===== src/rtl/bram_dump_reader_if.sv =====
// Connection bundle for bram_dump_reader: control, bram32 debug read port and byte stream.
// The master modport is the reader itself; the slave modport is the surrounding system.
interface bram_dump_reader_if #(
  parameter int unsigned ADDR_WIDTH = 10,
  parameter int unsigned DATA_WIDTH = 32,
  parameter int unsigned CNT_WIDTH  = 9
);
  logic                  start;
  logic [ADDR_WIDTH-1:0] base_addr;
  logic [CNT_WIDTH-1:0]  word_count;
  logic [ADDR_WIDTH-1:0] mem_addr;
  logic [DATA_WIDTH-1:0] mem_data;
  logic [7:0]            tx_data;
  logic                  tx_valid;
  logic                  tx_ready;
  logic                  busy;
  logic                  done;

  modport master (
    input  start, base_addr, word_count, mem_data, tx_ready,
    output mem_addr, tx_data, tx_valid, busy, done
  );

  modport slave (
    output start, base_addr, word_count, mem_data, tx_ready,
    input  mem_addr, tx_data, tx_valid, busy, done
  );
endinterface


===== src/rtl/bram_dump_reader.sv =====
// Drains a word range from bram32's debug read port and streams it out as bytes,
// least-significant byte first, over a valid/ready handshake.
module bram_dump_reader #(
  parameter int unsigned ADDR_WIDTH = 10,
  parameter int unsigned DATA_WIDTH = 32,
  parameter int unsigned CNT_WIDTH  = 9
) (
  input logic              clk,
  input logic              rst,
  bram_dump_reader_if.master bus
);

  localparam int unsigned BYTES     = DATA_WIDTH / 8;
  localparam int unsigned BIDX_W    = (BYTES > 1) ? $clog2(BYTES) : 1;
  localparam int unsigned LAST_BYTE = BYTES - 1;

  typedef enum logic [2:0] {
    S_IDLE,
    S_FETCH,
    S_WAIT,
    S_SEND,
    S_DONE
  } state_t;

  state_t                state_q;
  logic [ADDR_WIDTH-1:0] mem_addr_q;
  logic [CNT_WIDTH-1:0]  remaining_q;
  logic [DATA_WIDTH-1:0] shreg_q;
  logic [BIDX_W-1:0]     byte_idx_q;
  logic [7:0]            tx_data_q;
  logic                  tx_valid_q;
  logic                  busy_q;
  logic                  done_q;

  logic [DATA_WIDTH-1:0] shreg_d;
  logic [ADDR_WIDTH-1:0] start_addr_d;
  logic [ADDR_WIDTH-1:0] next_addr_d;
  logic                  accept_d;
  logic                  last_byte_d;
  logic                  unused_base_lsbs;

  // Word-aligned start address; the two byte-offset bits are dropped.
  assign start_addr_d     = {bus.base_addr[ADDR_WIDTH-1:2], 2'b00};
  assign unused_base_lsbs = &{1'b0, bus.base_addr[1:0]};
  assign next_addr_d      = ADDR_WIDTH'(mem_addr_q + ADDR_WIDTH'(4));
  assign shreg_d          = shreg_q >> 8;
  assign accept_d         = tx_valid_q && bus.tx_ready;
  assign last_byte_d      = (byte_idx_q == BIDX_W'(LAST_BYTE));

  always_ff @(posedge clk or posedge rst) begin
    if (rst) begin
      state_q     <= S_IDLE;
      mem_addr_q  <= '0;
      remaining_q <= '0;
      shreg_q     <= '0;
      byte_idx_q  <= '0;
      tx_data_q   <= '0;
      tx_valid_q  <= 1'b0;
      busy_q      <= 1'b0;
      done_q      <= 1'b0;
    end else begin
      done_q <= 1'b0;
      case (state_q)
        S_IDLE: begin
          if (bus.start) begin
            if (bus.word_count != '0) begin
              mem_addr_q  <= start_addr_d;
              remaining_q <= bus.word_count;
              busy_q      <= 1'b1;
              state_q     <= S_FETCH;
            end else begin
              done_q  <= 1'b1;
              state_q <= S_DONE;
            end
          end
        end

        // bram32 samples mem_addr on this edge; data is valid in WAIT.
        S_FETCH: state_q <= S_WAIT;

        S_WAIT: begin
          shreg_q    <= bus.mem_data;
          byte_idx_q <= '0;
          tx_data_q  <= bus.mem_data[7:0];
          tx_valid_q <= 1'b1;
          state_q    <= S_SEND;
        end

        // Without acceptance every stream register holds its value.
        S_SEND: begin
          if (accept_d) begin
            if (!last_byte_d) begin
              shreg_q    <= shreg_d;
              tx_data_q  <= shreg_d[7:0];
              byte_idx_q <= BIDX_W'(byte_idx_q + BIDX_W'(1));
            end else begin
              tx_valid_q  <= 1'b0;
              remaining_q <= CNT_WIDTH'(remaining_q - CNT_WIDTH'(1));
              if (remaining_q == CNT_WIDTH'(1)) begin
                busy_q  <= 1'b0;
                done_q  <= 1'b1;
                state_q <= S_DONE;
              end else begin
                mem_addr_q <= next_addr_d;
                state_q    <= S_FETCH;
              end
            end
          end
        end

        // done_q was raised on entry; start is deliberately not sampled here.
        S_DONE: state_q <= S_IDLE;

        default: state_q <= S_IDLE;
      endcase
    end
  end

  assign bus.mem_addr = mem_addr_q;
  assign bus.tx_data  = tx_data_q;
  assign bus.tx_valid = tx_valid_q;
  assign bus.busy     = busy_q;
  assign bus.done     = done_q;

endmodule


===== src/flat_wrapper.sv =====
// flat-port wrapper written by rule: the top's interface ports become plain ports
module bram_dump_reader_flat 
#(
  parameter int unsigned ADDR_WIDTH = 10,
  parameter int unsigned DATA_WIDTH = 32,
  parameter int unsigned CNT_WIDTH  = 9
)
  (clk, rst, bus_start, bus_base_addr, bus_word_count, bus_mem_data, bus_tx_ready, bus_mem_addr, bus_tx_data, bus_tx_valid, bus_busy, bus_done);
  bram_dump_reader_if #(.ADDR_WIDTH(ADDR_WIDTH), .DATA_WIDTH(DATA_WIDTH), .CNT_WIDTH(CNT_WIDTH)) bus_i ();
  input logic clk;
  input logic rst;
  input wire logic [$bits(bus_i.start)-1:0] bus_start;
  input wire logic [$bits(bus_i.base_addr)-1:0] bus_base_addr;
  input wire logic [$bits(bus_i.word_count)-1:0] bus_word_count;
  input wire logic [$bits(bus_i.mem_data)-1:0] bus_mem_data;
  input wire logic [$bits(bus_i.tx_ready)-1:0] bus_tx_ready;
  output wire logic [$bits(bus_i.mem_addr)-1:0] bus_mem_addr;
  output wire logic [$bits(bus_i.tx_data)-1:0] bus_tx_data;
  output wire logic [$bits(bus_i.tx_valid)-1:0] bus_tx_valid;
  output wire logic [$bits(bus_i.busy)-1:0] bus_busy;
  output wire logic [$bits(bus_i.done)-1:0] bus_done;
  assign bus_i.start = bus_start;
  assign bus_i.base_addr = bus_base_addr;
  assign bus_i.word_count = bus_word_count;
  assign bus_i.mem_data = bus_mem_data;
  assign bus_i.tx_ready = bus_tx_ready;
  assign bus_mem_addr = bus_i.mem_addr;
  assign bus_tx_data = bus_i.tx_data;
  assign bus_tx_valid = bus_i.tx_valid;
  assign bus_busy = bus_i.busy;
  assign bus_done = bus_i.done;
  bram_dump_reader #(.ADDR_WIDTH(ADDR_WIDTH), .DATA_WIDTH(DATA_WIDTH), .CNT_WIDTH(CNT_WIDTH)) u_core (.clk(clk), .rst(rst), .bus(bus_i));
endmodule

===== config.mk =====
export PLATFORM = ihp-sg13g2
export DESIGN_NAME = bram_dump_reader_flat
export DESIGN_NICKNAME = d
export VERILOG_FILES = /design/src/rtl/bram_dump_reader_if.sv /design/src/rtl/bram_dump_reader.sv /design/src/flat_wrapper.sv
export SDC_FILE = /design/constraint.sdc
export NUM_CORES = 1
export LEC_CHECK = 0
export ABC_AREA = 1
export BUFFER_PORTS_ARGS = -buffer_cell sg13g2_buf_2
export CAP_MARGIN = 5
export CELL_PAD_IN_SITES_DETAIL_PLACEMENT = 0
export CELL_PAD_IN_SITES_GLOBAL_PLACEMENT = 1
export CORE_MARGIN = 30
export CORE_UTILIZATION = 38
export CTS_CLUSTER_SIZE = 4
export DETAILED_ROUTE_END_ITERATION = 12
export PLACE_DENSITY_LB_ADDON = 0.12
export REMOVE_ABC_BUFFERS = 1
export SLEW_MARGIN = 0
export SYNTH_ARGS = -nofsm -noshare
export SYNTH_HDL_FRONTEND = slang
export SYNTH_SLANG_ARGS = --single-unit

===== constraint.sdc =====
create_clock -name clk -period 1.5 [get_ports clk]
set_clock_uncertainty 0.15 [all_clocks]
set_input_delay 0.075 -clock clk [delete_from_list [all_inputs] [get_ports clk]]
set_output_delay 0.075 -clock clk [all_outputs]
set_load 0.005 [all_outputs]

==> results of run 1 <==
## repair_timing
| item | 4_1_cts | 5_1_grt |
|---|---|---|
| pin swaps | 1 | 1 |
| hold buffers | 53 | 0 |
| setup buffers | 3 | 2 |
| endpoints found under the hold margin | 58 | 0 |
| setup endpoints to repair | 6 | 5 |
## worst max-delay path, stage by stage, from the launching register on
cell	delay, ns
sg13g2_dfrbpq_1	0.22
sg13g2_nand2_1	0.06
sg13g2_nor2_1	0.10
sg13g2_nor2_2	0.06
sg13g2_nor2_2	0.07
sg13g2_nand3_1	0.12
sg13g2_nand2_2	0.13
sg13g2_nand2_2	0.13
sg13g2_buf_8	0.11
sg13g2_o21ai_1	0.10
## area by class of cell
type | count | share of cell area [%]
Clock buffer | 17 | 5.06
Clock inverter | 7 | 0.492
Timing Repair Buffer | 178 | 26.2
Multi-Input combinational cell | 266 | 28.9
Inverter | 44 | 3.12
Tie cell | 2 | 0.187
Sequential cell | 57 | 36.1
## metrics by stage
stage / cell area (µm²) / power (mW) / setup WS [ns] / hold WS [ns] / util, %
finish: 7750 / 6.82 / 0.128 / 0.135 / 55.3
global route: 7750 / 7.29 / 0.00340 / 0.125 / 55.3
CTS: 7710 / 6.86 / 0.0893 / 0.126 / 55.1
detailed placement: 6390 / 5.44 / -0.00444 / 0.106 / 45.6
global placement: 6390 / 5.40 / 0.0527 / 0.102 / 45.6
floorplan: 5290 / 4.59 / -1.57 / 0.0244 / -
## placed cells by master (no fill, tap or decap)
master	n
sg13g2_a22oi_1	1
sg13g2_nor3_1	4
sg13g2_buf_8	22
sg13g2_xnor2_1	2
sg13g2_xor2_1	1
sg13g2_dfrbpq_1	57
sg13g2_nor2_1	31
sg13g2_buf_4	3
sg13g2_or2_1	1
sg13g2_nor2_2	2
sg13g2_o21ai_1	71
sg13g2_a21oi_1	25
sg13g2_buf_2	78
sg13g2_nand3_1	15
sg13g2_buf_1	39
sg13g2_dlygate4sd3_1	53
sg13g2_nor2b_1	3
sg13g2_and2_1	2
sg13g2_and3_1	1
sg13g2_nand2_1	82
sg13g2_inv_2	1
sg13g2_nand2_2	2
sg13g2_nand3b_1	1
sg13g2_tielo	2
sg13g2_inv_1	50
sg13g2_nand2b_1	22
## power breakdown
part           internal [mW]  switching (mW)
clock network          0.816           0.464
logic                   1.02            1.26
registers               3.01           0.253
## flip-flops by register name, indices dropped and copies added (netlist names)
| name | count |
|---|---|
| u_core.shreg_q | 25 |
| u_core.remaining_q | 9 |
| u_core.bus.mem_addr | 8 |
| u_core.bus.tx_data | 7 |
| u_core.state_q | 3 |
| u_core.byte_idx_q | 2 |
| u_core.bus.busy | 1 |
| u_core.bus.done | 1 |
| u_core.bus.tx_valid | 1 |
## kinds of logic (layout without fill, tap and decap cells)
kind of cell	after synthesis	after routing	synth area share (%)
flops	57	57	50.9
simple gates	166	166	24.0
other cells	1	2	0.132
compound gates	97	97	16.1
buf+inv	71	246	8.17
xor+xnor	3	3	0.793
## metal layers
metal / vias to the layer above / share of wire, % / GRT usage [%]
Metal1: 1644 / - / -
Metal5: - / 0 / 0
Metal2: 1280 / 58 / 13.4
Metal3: 17 / 41 / 7.52
Metal4: 0 / 0.61 / 0
## final timing paths
| path | startpoint | end | slack [ns] | cells past startpoint |
|---|---|---|---|---|
| worst max-delay path | u_core.byte_idx_q[0]$_DFFE_PP0P_ | u_core.bus.mem_addr[5]$_DFFE_PP0P_ | 0.13 | 9 |
| worst min-delay path | u_core.bus.tx_data[5]$_DFFE_PP0P_ | u_core.bus.tx_data[5]$_DFFE_PP0P_ | 0.13 | 2 |
| worst max register to register | u_core.byte_idx_q[0]$_DFFE_PP0P_ | u_core.bus.mem_addr[5]$_DFFE_PP0P_ | 0.13 | 9 |
| worst min register to register | u_core.bus.tx_data[5]$_DFFE_PP0P_ | u_core.bus.tx_data[5]$_DFFE_PP0P_ | 0.13 | 2 |
| max in group asynchronous | rst | u_core.shreg_q[15]$_DFFE_PP0P_ | 0.57 | 6 |
| min in group asynchronous | rst | u_core.shreg_q[13]$_DFFE_PP0P_ | 0.31 | 3 |
==> impl_metrics.json, run 1 <==
{
  "outcome": "finished with violations",
  "violations": "fanout limit",
  "clock_tree.buffer_depth": 2,
  "max_cap_violations": 0,
  "worst_skew_pair.late_latency_ns": 0.33,
  "cts.sink_count": 57,
  "rsz0062_at_grt": "false",
  "synth_most_common_cell": "sg13g2_nand2_1",
  "initial_utilization_pct": 39.2,
  "area_growth_pct": 41.1,
  "grt.total_usage_pct": 5.08,
  "clock.fmax_mhz": 729,
  "drt_first_pass_iters": 4,
  "final_net_count": 621,
  "vdd.ir_drop.worst_uv": 12100,
  "timing.final.setup_violations": 0,
  "min_period_ns": 1.37,
  "power.static_leakage_nw": 442,
  "final_max_slew_viol_count": 0,
  "hold_viol": 0,
  "cts-buffers-inserted": 17,
  "dominantRegCellSynth": "sg13g2_dfrbpq_1",
  "dr_wl_metal4_um": 73,
  "number_of_antenna_violations_at_the_first_check_in_global_routing": 0,
  "metal2_wl_mm": 7.02,
  "p_per_area_mw_per_mm2": 881,
  "holdCritPathClass": "flop to flop",
  "ys_seq_area_share_pct": 50.9,
  "clk_pin_slew_worst_paths_ns": 0.03,
  "area_of_the_multi_input_gates_mm2": 0.00224,
  "worst-endpoint-required_ns": 1.55,
  "wire_length_of_the_first_global_routing_pass_mm": 19.0,
  "critical_path_peak_fanout": 7,
  "netlist_instances": 395,
  "clk_root_buffer_cell": "sg13g2_buf_4",
  "netlist-cell-type-count": 24,
  "layout_worst_path_cycle_share_pct": 91.5,
  "floorplan.io_pins": 76,
  "synth_area_mm2": 0.00549,
  "cts_tree": "done",
  "post_drt_wl_per_cell_um": 21.0,
  "placementRows": 31,
  "postCtsResizedCells": 0,
  "syn-mean-instance-area_um2": 13.9,
  "routed-via-count": 2941,
  "synthesis.yosys.warnings": 1,
  "timing_worst_setup_path_type": "flop to flop",
  "post-synth-top-area-fraction_pct": 50.9,
  "wirelength_routed_mm": 12.0,
  "placeable_core_region_mm2": 0.0140,
  "drc": 0,
  "buffer_ports.inserted": 71,
  "route.metal3.wl_mm": 4.91,
  "clock_tree.htree_level_count": 4,
  "finalNonFillerCells": 571,
  "category_of_the_worst_setup_path_capture_point": "flop",
  "detail_route.vias_per_cell": 5.15,
  "critPathLaunchType": "flop",
  "setup_total_negative_slack_ns": 0,
  "routabilityCongestion": 0.524,
  "dieArea_mm2": 0.0325,
  "worst_tran_pin_value_ns": 0.231,
  "globalRouteOverflowTotal": 0,
  "die_y_um": 180,
  "largest_area_contributor_in_the_synthesized_netlist": "sg13g2_dfrbpq_1",
  "nWellTaps": 0,
  "die-width_um": 180,
  "layout.filler_cells": 814,
  "place_inst": 489,
  "slew-limit-headroom_pct": 90.8,
  "drv_fanout": 1,
  "first_global_vias": 3109,
  "synth.top_cells.by_area": "sg13g2_dfrbpq_1, sg13g2_o21ai_1, sg13g2_nand2_1",
  "ant_nets": 0,
  "yosys_register_bits": 57,
  "pin_count_of_the_biggest_net_entering_global_routing": 17,
  "antenna_cells": 0,
  "share_of_cells_above_drive_strength_1_pct": 18.9,
  "ff_latch_area_mm2": 0.00279,
  "dpl_wire_length_mm": 9.15,
  "drt-initial-drc-count": 102,
  "synth_commonest_cells": "sg13g2_nand2_1, sg13g2_o21ai_1, sg13g2_dfrbpq_1",
  "timing.critical_path.arrival_ns": 1.42
}
Note: power is estimated with default switching activity, not from simulation.
==> run 2, diff against run 1 <==
==> constraint.sdc (replaced) <==
create_clock -name clk -period 1.5 [get_ports clk]
set_clock_uncertainty 0.15 [all_clocks]
set_input_delay 0.375 -clock clk [delete_from_list [all_inputs] [get_ports clk]]
set_output_delay 0.375 -clock clk [all_outputs]
set_load 0.005 [all_outputs]
==> impl_metrics.json, run 2 (same netlist as run 1, synthesis figures left out) <==
{
  "min_period_ns": 1.34,
  "metal2_wl_mm": 6.38,
  "cts_tree": "done",
  "max_cap_violations": 0,
  "floorplan.io_pins": 76,
  "violations": "fanout limit",
  "wire_length_of_the_first_global_routing_pass_mm": 17.3,
  "crit_path_top_delay_cell": "sg13g2_dfrbpq_1",
  "worst-endpoint-required_ns": 1.55,
  "cts-buffers-inserted": 17,
  "buffer_ports.inserted": 71,
  "slew-limit-headroom_pct": 92.2,
  "clock.fmax_mhz": 749,
  "cts_hold_buf": 0,
  "detail_route.vias_per_cell": 5.22,
  "routed-via-count": 2700,
  "flip_flop_count_of_the_largest_register_all_copies_and_words_added": 25,
  "area_growth_pct": 25.5,
  "rsz0062_at_grt": "false",
  "drt_first_pass_iters": 4,
  "outcome": "finished with violations",
  "final_net_count": 567,
  "worstPathCellList": "inv_2, nand3_1, buf_4, buf_2, buf_2, buf_1, nand2b_1, o21ai_1, o21ai_1",
  "share_of_cells_above_drive_strength_1_pct": 21.9,
  "dieArea_mm2": 0.0325,
  "post_drt_wl_per_cell_um": 21.7,
  "nWellTaps": 0,
  "grt.total_usage_pct": 4.68,
  "setup_total_negative_slack_ns": 0,
  "holdCritPathClass": "primary input to flop",
  "antenna_cells": 0,
  "clk_root_buffer_cell": "sg13g2_buf_4",
  "clock_tree.buffer_depth": 2,
  "die-width_um": 180,
  "number_of_antenna_violations_at_the_first_check_in_global_routing": 0,
  "timing_worst_setup_path_type": "flop to flop",
  "globalRouteOverflowTotal": 0,
  "clock_tree.htree_level_count": 4,
  "power.static_leakage_nw": 472,
  "critical_path_peak_fanout": 8,
  "placementRows": 31,
  "worst-path-buf-inv": 5,
  "cts.sink_count": 57,
  "layout_worst_path_cycle_share_pct": 89.0,
  "critPathLaunchType": "flop",
  "drc": 0,
  "dpl_wire_length_mm": 9.10,
  "wirelength_routed_mm": 11.2,
  "vdd.ir_drop.worst_uv": 19300,
  "drt-initial-drc-count": 117,
  "pin_count_of_the_biggest_net_entering_global_routing": 17,
  "drv_fanout": 1,
  "p_per_area_mw_per_mm2": 973,
  "layout_common_cells": "sg13g2_nand2_1, sg13g2_buf_2, sg13g2_o21ai_1, sg13g2_dfrbpq_1, sg13g2_inv_1",
  "critPathTopFamily": "buffers and inverters",
  "worst_skew_pair.late_latency_ns": 0.32,
  "worst_tran_pin_value_ns": 0.195,
  "timing.critical_path.arrival_ns": 1.39,
  "clk_pin_slew_worst_paths_ns": 0.03,
  "layout.filler_cells": 889,
  "hold_viol": 0,
  "final_max_slew_viol_count": 0,
  "timing.final.setup_violations": 0,
  "largest-register": "u_core.shreg_q",
  "initial_utilization_pct": 39.2,
  "die_y_um": 180,
  "route.metal3.wl_mm": 4.70,
  "first_global_vias": 2828,
  "critPathMaxStageDelay_ns": 0.19,
  "fin_util_pct": 49.2,
  "routabilityCongestion": 0.524,
  "dr_wl_metal4_um": 132,
  "placeable_core_region_mm2": 0.0140,
  "ant_nets": 0,
  "category_of_the_worst_setup_path_capture_point": "flop"
}
run 2: stage by stage:
step	total power, mW	hold slack (ns)	cell area [µm²]	instances	setup slack (ns)
6_report	6.70	0.0759	6890	517	0.165
3_5_place_dp	5.47	0.129	6440	492	-0.0170
5_1_grt	7.17	0.0500	6890	517	0.0402
4_1_cts	6.76	0.0561	6870	516	0.0520
3_3_place_gp	5.43	0.126	6440	492	-0.00421
2_1_floorplan	4.59	0.118	5290	369	-1.57
run 2: worst reg2reg max path: cells and delay by family (launching register included):
kind                   cells  stage delay (ns)
AND/OR/NAND/NOR            2             0.16
AO/OA/AOI/OAI              2             0.13
flip-flops                 1             0.19
buffers and inverters      5             0.60
run 2: final cells by class:
class,count,area [µm²],share of cell area (%)
clock buffers,17,392,5.69
clock inverters,7,38.1,0.553
inverters,44,241,3.50
multi-input cells,266,2240,32.5
flip-flops and latches,57,2790,40.5
tie cells,2,14.5,0.211
repair buffers,124,1170,17.0
run 2: where the power goes:
group	internal, mW	switching [mW]
combinational	0.947	1.23
sequential	3.01	0.254
clock	0.815	0.446
run 2: path summary, 6_finish.rpt:
kind,startpoint,to,slack [ns],cells past startpoint
setup / recovery,u_core.state_q[2]$_DFFE_PP0P_,u_core.shreg_q[20]$_DFFE_PP0P_,0.16,9
hold / removal,bus_mem_data[28],u_core.shreg_q[28]$_DFFE_PP0P_,0.08,3
setup reg to reg,u_core.state_q[2]$_DFFE_PP0P_,u_core.shreg_q[20]$_DFFE_PP0P_,0.16,9
hold reg to reg,u_core.bus.tx_data[1]$_DFFE_PP0P_,u_core.bus.tx_data[1]$_DFFE_PP0P_,0.13,2
max in group asynchronous,rst,u_core.bus.mem_addr[4]$_DFFE_PP0P_,0.68,4
min in group asynchronous,rst,u_core.shreg_q[13]$_DFFE_PP0P_,0.26,2
run 2: metal layers:
layer | global-route usage, % | vias to the layer above | part of all wire (%)
Metal5 | 0 | - | 0
Metal1 | - | 1537 | -
Metal2 | 11.8 | 1141 | 57
Metal3 | 7.45 | 22 | 42
Metal4 | 0 | 0 | 1.2
run 2: repair_timing:
action / 4_1_cts / 5_1_grt
endpoints found under the setup margin: 0 / 5
gates resized for setup: 0 / 1
setup buffers: 0 / 1
endpoints found under the hold margin: 0 / 0
==> run 3, diff against run 2 <==
--- a/config.mk
+++ b/config.mk
@@ -6,7 +6,7 @@
 export NUM_CORES = 1
 export LEC_CHECK = 0
 export ABC_AREA = 1
-export BUFFER_PORTS_ARGS = -buffer_cell sg13g2_buf_2
+export BUFFER_PORTS_ARGS = -buffer_cell sg13g2_buf_4
 export CAP_MARGIN = 5
 export CELL_PAD_IN_SITES_DETAIL_PLACEMENT = 0
 export CELL_PAD_IN_SITES_GLOBAL_PLACEMENT = 1
==> impl_metrics.json, run 3 (same netlist as run 1, synthesis figures left out) <==
{
  "die-width_um": 180,
  "comb_power_share_pct": 33.3,
  "clk_pin_slew_worst_paths_ns": 0.03,
  "ant_nets": 0,
  "pin_count_of_the_biggest_net_entering_global_routing": 17,
  "critical_path_peak_fanout": 8,
  "dr_wl_metal4_um": 71,
  "area_of_the_multi_input_gates_mm2": 0.00224,
  "crit_path_top_delay_cell": "sg13g2_dfrbpq_1",
  "routed-via-count": 2676,
  "route.metal3.wl_mm": 4.70,
  "p_per_area_mw_per_mm2": 946,
  "cts_hold_buf": 0,
  "min_period_ns": 1.34,
  "worst-path-buf-inv": 4,
  "final_max_slew_viol_count": 0,
  "buffer_ports.inserted": 71,
  "slew-limit-headroom_pct": 90.2,
  "final_net_count": 568,
  "outcome": "finished with violations",
  "layout_commonest_cell": "sg13g2_nand2_1",
  "drc": 0,
  "violations": "fanout limit",
  "wirelength_routed_mm": 11.3,
  "rsz0062_at_grt": "false",
  "ff_latch_area_mm2": 0.00279,
  "layout_worst_path_cycle_share_pct": 89.4,
  "cts-buffers-inserted": 17,
  "post_drt_wl_per_cell_um": 21.7,
  "power_switching_mw": 1.95,
  "first_global_vias": 2857,
  "cts_tree": "done",
  "hold_path_depth": 3,
  "metal2_wl_mm": 6.49,
  "die_y_um": 180,
  "r2r_end": "u_core.shreg_q[21]$_DFFE_PP0P_",
  "grt.total_usage_pct": 4.88,
  "flip_flop_count_of_the_largest_register_all_copies_and_words_added": 25,
  "routabilityCongestion": 0.522,
  "fin_total_pwr_mw": 6.83,
  "timing.final.setup_violations": 0,
  "hold_path_startpoint": "bus_mem_data[29]",
  "setup_slack_of_the_most_critical_reg_to_reg_path_ns": 0.16,
  "dieArea_mm2": 0.0325,
  "max_cap_violations": 0,
  "critPathMaxStageDelay_ns": 0.22,
  "floorplan.io_pins": 76,
  "power.static_leakage_nw": 464,
  "timing_worst_setup_path_type": "flop to flop",
  "nWellTaps": 0,
  "worst-endpoint-required_ns": 1.55,
  "layout.filler_cells": 851,
  "dpl_wire_length_mm": 9.16,
  "placeable_core_region_mm2": 0.0140,
  "final_design_area_no_fill_mm2": 0.00722,
  "wire_length_of_the_first_global_routing_pass_mm": 17.9,
  "final_critical_path_setup_slack_ns": 0.160,
  "worst_r2r_path_depth": 8,
  "cts.sink_count": 57,
  "power.clock.fraction_pct": 18.7,
  "internal_power_mw": 4.88,
  "placed_cell_area_mm2": 0.00678,
  "clock_tree.htree_level_count": 4,
  "critPathTopFamily": "buffers and inverters",
  "placementRows": 31,
  "clock.fmax_mhz": 746,
  "vdd.ir_drop.worst_uv": 15500,
  "detail_route.vias_per_cell": 5.17,
  "critPathLaunchType": "flop",
  "initial_utilization_pct": 39.2,
  "p_seq_share_pct": 48.0,
  "timing.critical_path.arrival_ns": 1.39,
  "antenna_cells": 0,
  "drv_fanout": 1,
  "number_of_antenna_violations_at_the_first_check_in_global_routing": 0,
  "layout_common_cells": "sg13g2_nand2_1, sg13g2_buf_4, sg13g2_o21ai_1, sg13g2_dfrbpq_1, sg13g2_inv_1",
  "hold_viol": 0,
  "preCtsSetupSlack_ns": -0.0616,
  "largest-register": "u_core.shreg_q",
  "category_of_the_worst_setup_path_capture_point": "flop",
  "clock_tree.buffer_depth": 2,
  "worst_tran_pin_value_ns": 0.244,
  "drt_first_pass_iters": 4,
  "area_growth_pct": 31.5,
  "worstReg2RegStart": "u_core.byte_idx_q[0]$_DFFE_PP0P_",
  "timing.hold.worst_endpoint": "u_core.shreg_q[29]$_DFFE_PP0P_",
  "drt-initial-drc-count": 85,
  "holdCritPathClass": "primary input to flop",
  "switching_share_pct": 28.5,
  "worst_skew_pair.late_latency_ns": 0.33,
  "globalRouteOverflowTotal": 0,
  "clk_root_buffer_cell": "sg13g2_buf_4",
  "worstPathCellList": "a21oi_1, o21ai_1, buf_2, buf_8, buf_1, buf_1, nand2_1, o21ai_1",
  "share_of_cells_above_drive_strength_1_pct": 21.4
}
-- run 3: changes by cell type in the layout (fill, tap and decap cells not counted) --
cell          delta
sg13g2_buf_2    -69
sg13g2_buf_8     -4
sg13g2_buf_4    +71
sg13g2_buf_1     +3
-- run 3: repair_timing --
| item | 4_1_cts | 5_1_grt |
|---|---|---|
| hold endpoints to repair | 0 | 0 |
| gates resized for setup | 0 | 2 |
| setup buffers | 0 | 0 |
| setup endpoints to repair | 0 | 6 |
-- run 3: worst max path at each step --
| stage | from | to | slack [ns] | depth (start not counted) |
|---|---|---|---|---|
| floorplan | u_core.state_q[1]$_DFFE_PP0P_ | u_core.bus.mem_addr[3]$_DFFE_PP0P_ | -1.57 | 7 |
| global placement | bus_tx_ready | u_core.bus.mem_addr[2]$_DFFE_PP0P_ | -0.002 | 10 |
| detailed placement | bus_tx_ready | u_core.shreg_q[25]$_DFFE_PP0P_ | -0.06 | 10 |
| CTS | u_core.state_q[1]$_DFFE_PP0P_ | u_core.bus.mem_addr[2]$_DFFE_PP0P_ | 0.12 | 10 |
| global route | u_core.state_q[1]$_DFFE_PP0P_ | u_core.bus.mem_addr[6]$_DFFE_PP0P_ | 0.02 | 10 |
| finish | u_core.byte_idx_q[0]$_DFFE_PP0P_ | u_core.shreg_q[21]$_DFFE_PP0P_ | 0.16 | 8 |
-- run 3: area by class of cell --
class,count,share of cell area (%)
Multi-Input combinational cell,266,31.0
Timing Repair Buffer,125,20.8
Clock inverter,7,0.528
Inverter,44,3.34
Tie cell,2,0.201
Sequential cell,57,38.7
Clock buffer,17,5.43
-- run 3: per-stage QoR --
step	hold WS [ns]	util [%]	setup TNS (ns)	cells
floorplan	0.118	-	-70.14	369
global placement	0.128	48.3	-0.00364	492
detailed placement	0.131	48.4	-0.276	494
CTS	0.0506	51.5	0	518
global route	0.0500	51.5	0	518
finish	0.0672	51.5	0	518
-- run 3: layer usage --
metal / vias to the layer above / GRT usage [%] / part of all wire, %
Metal3: 11 / 7.41 / 42
Metal2: 1125 / 12.7 / 58
Metal1: 1540 / - / -
Metal4: 0 / 0 / 0.63
Metal5: - / 0 / 0
-- run 3: power by group through the flow --
| stage | combinational [mW] | clock [mW] | sequential, mW |
|---|---|---|---|
| floorplan | 1.36 | 0 | 3.23 |
| global placement | 2.25 | 0 | 3.29 |
| detailed placement | 2.29 | 0 | 3.30 |
| CTS | 2.30 | 1.31 | 3.28 |
| global route | 2.62 | 1.38 | 3.33 |
| finish | 2.27 | 1.28 | 3.28 |
-- run 3: worst register-to-register path, stage delays in order (launching register included) --
cell             delay (ns)
sg13g2_dfrbpq_1        0.22
sg13g2_a21oi_1         0.08
sg13g2_o21ai_1         0.15
sg13g2_buf_2           0.17
sg13g2_buf_8           0.10
sg13g2_buf_1           0.14
sg13g2_buf_1           0.10
sg13g2_nand2_1         0.05
sg13g2_o21ai_1         0.04
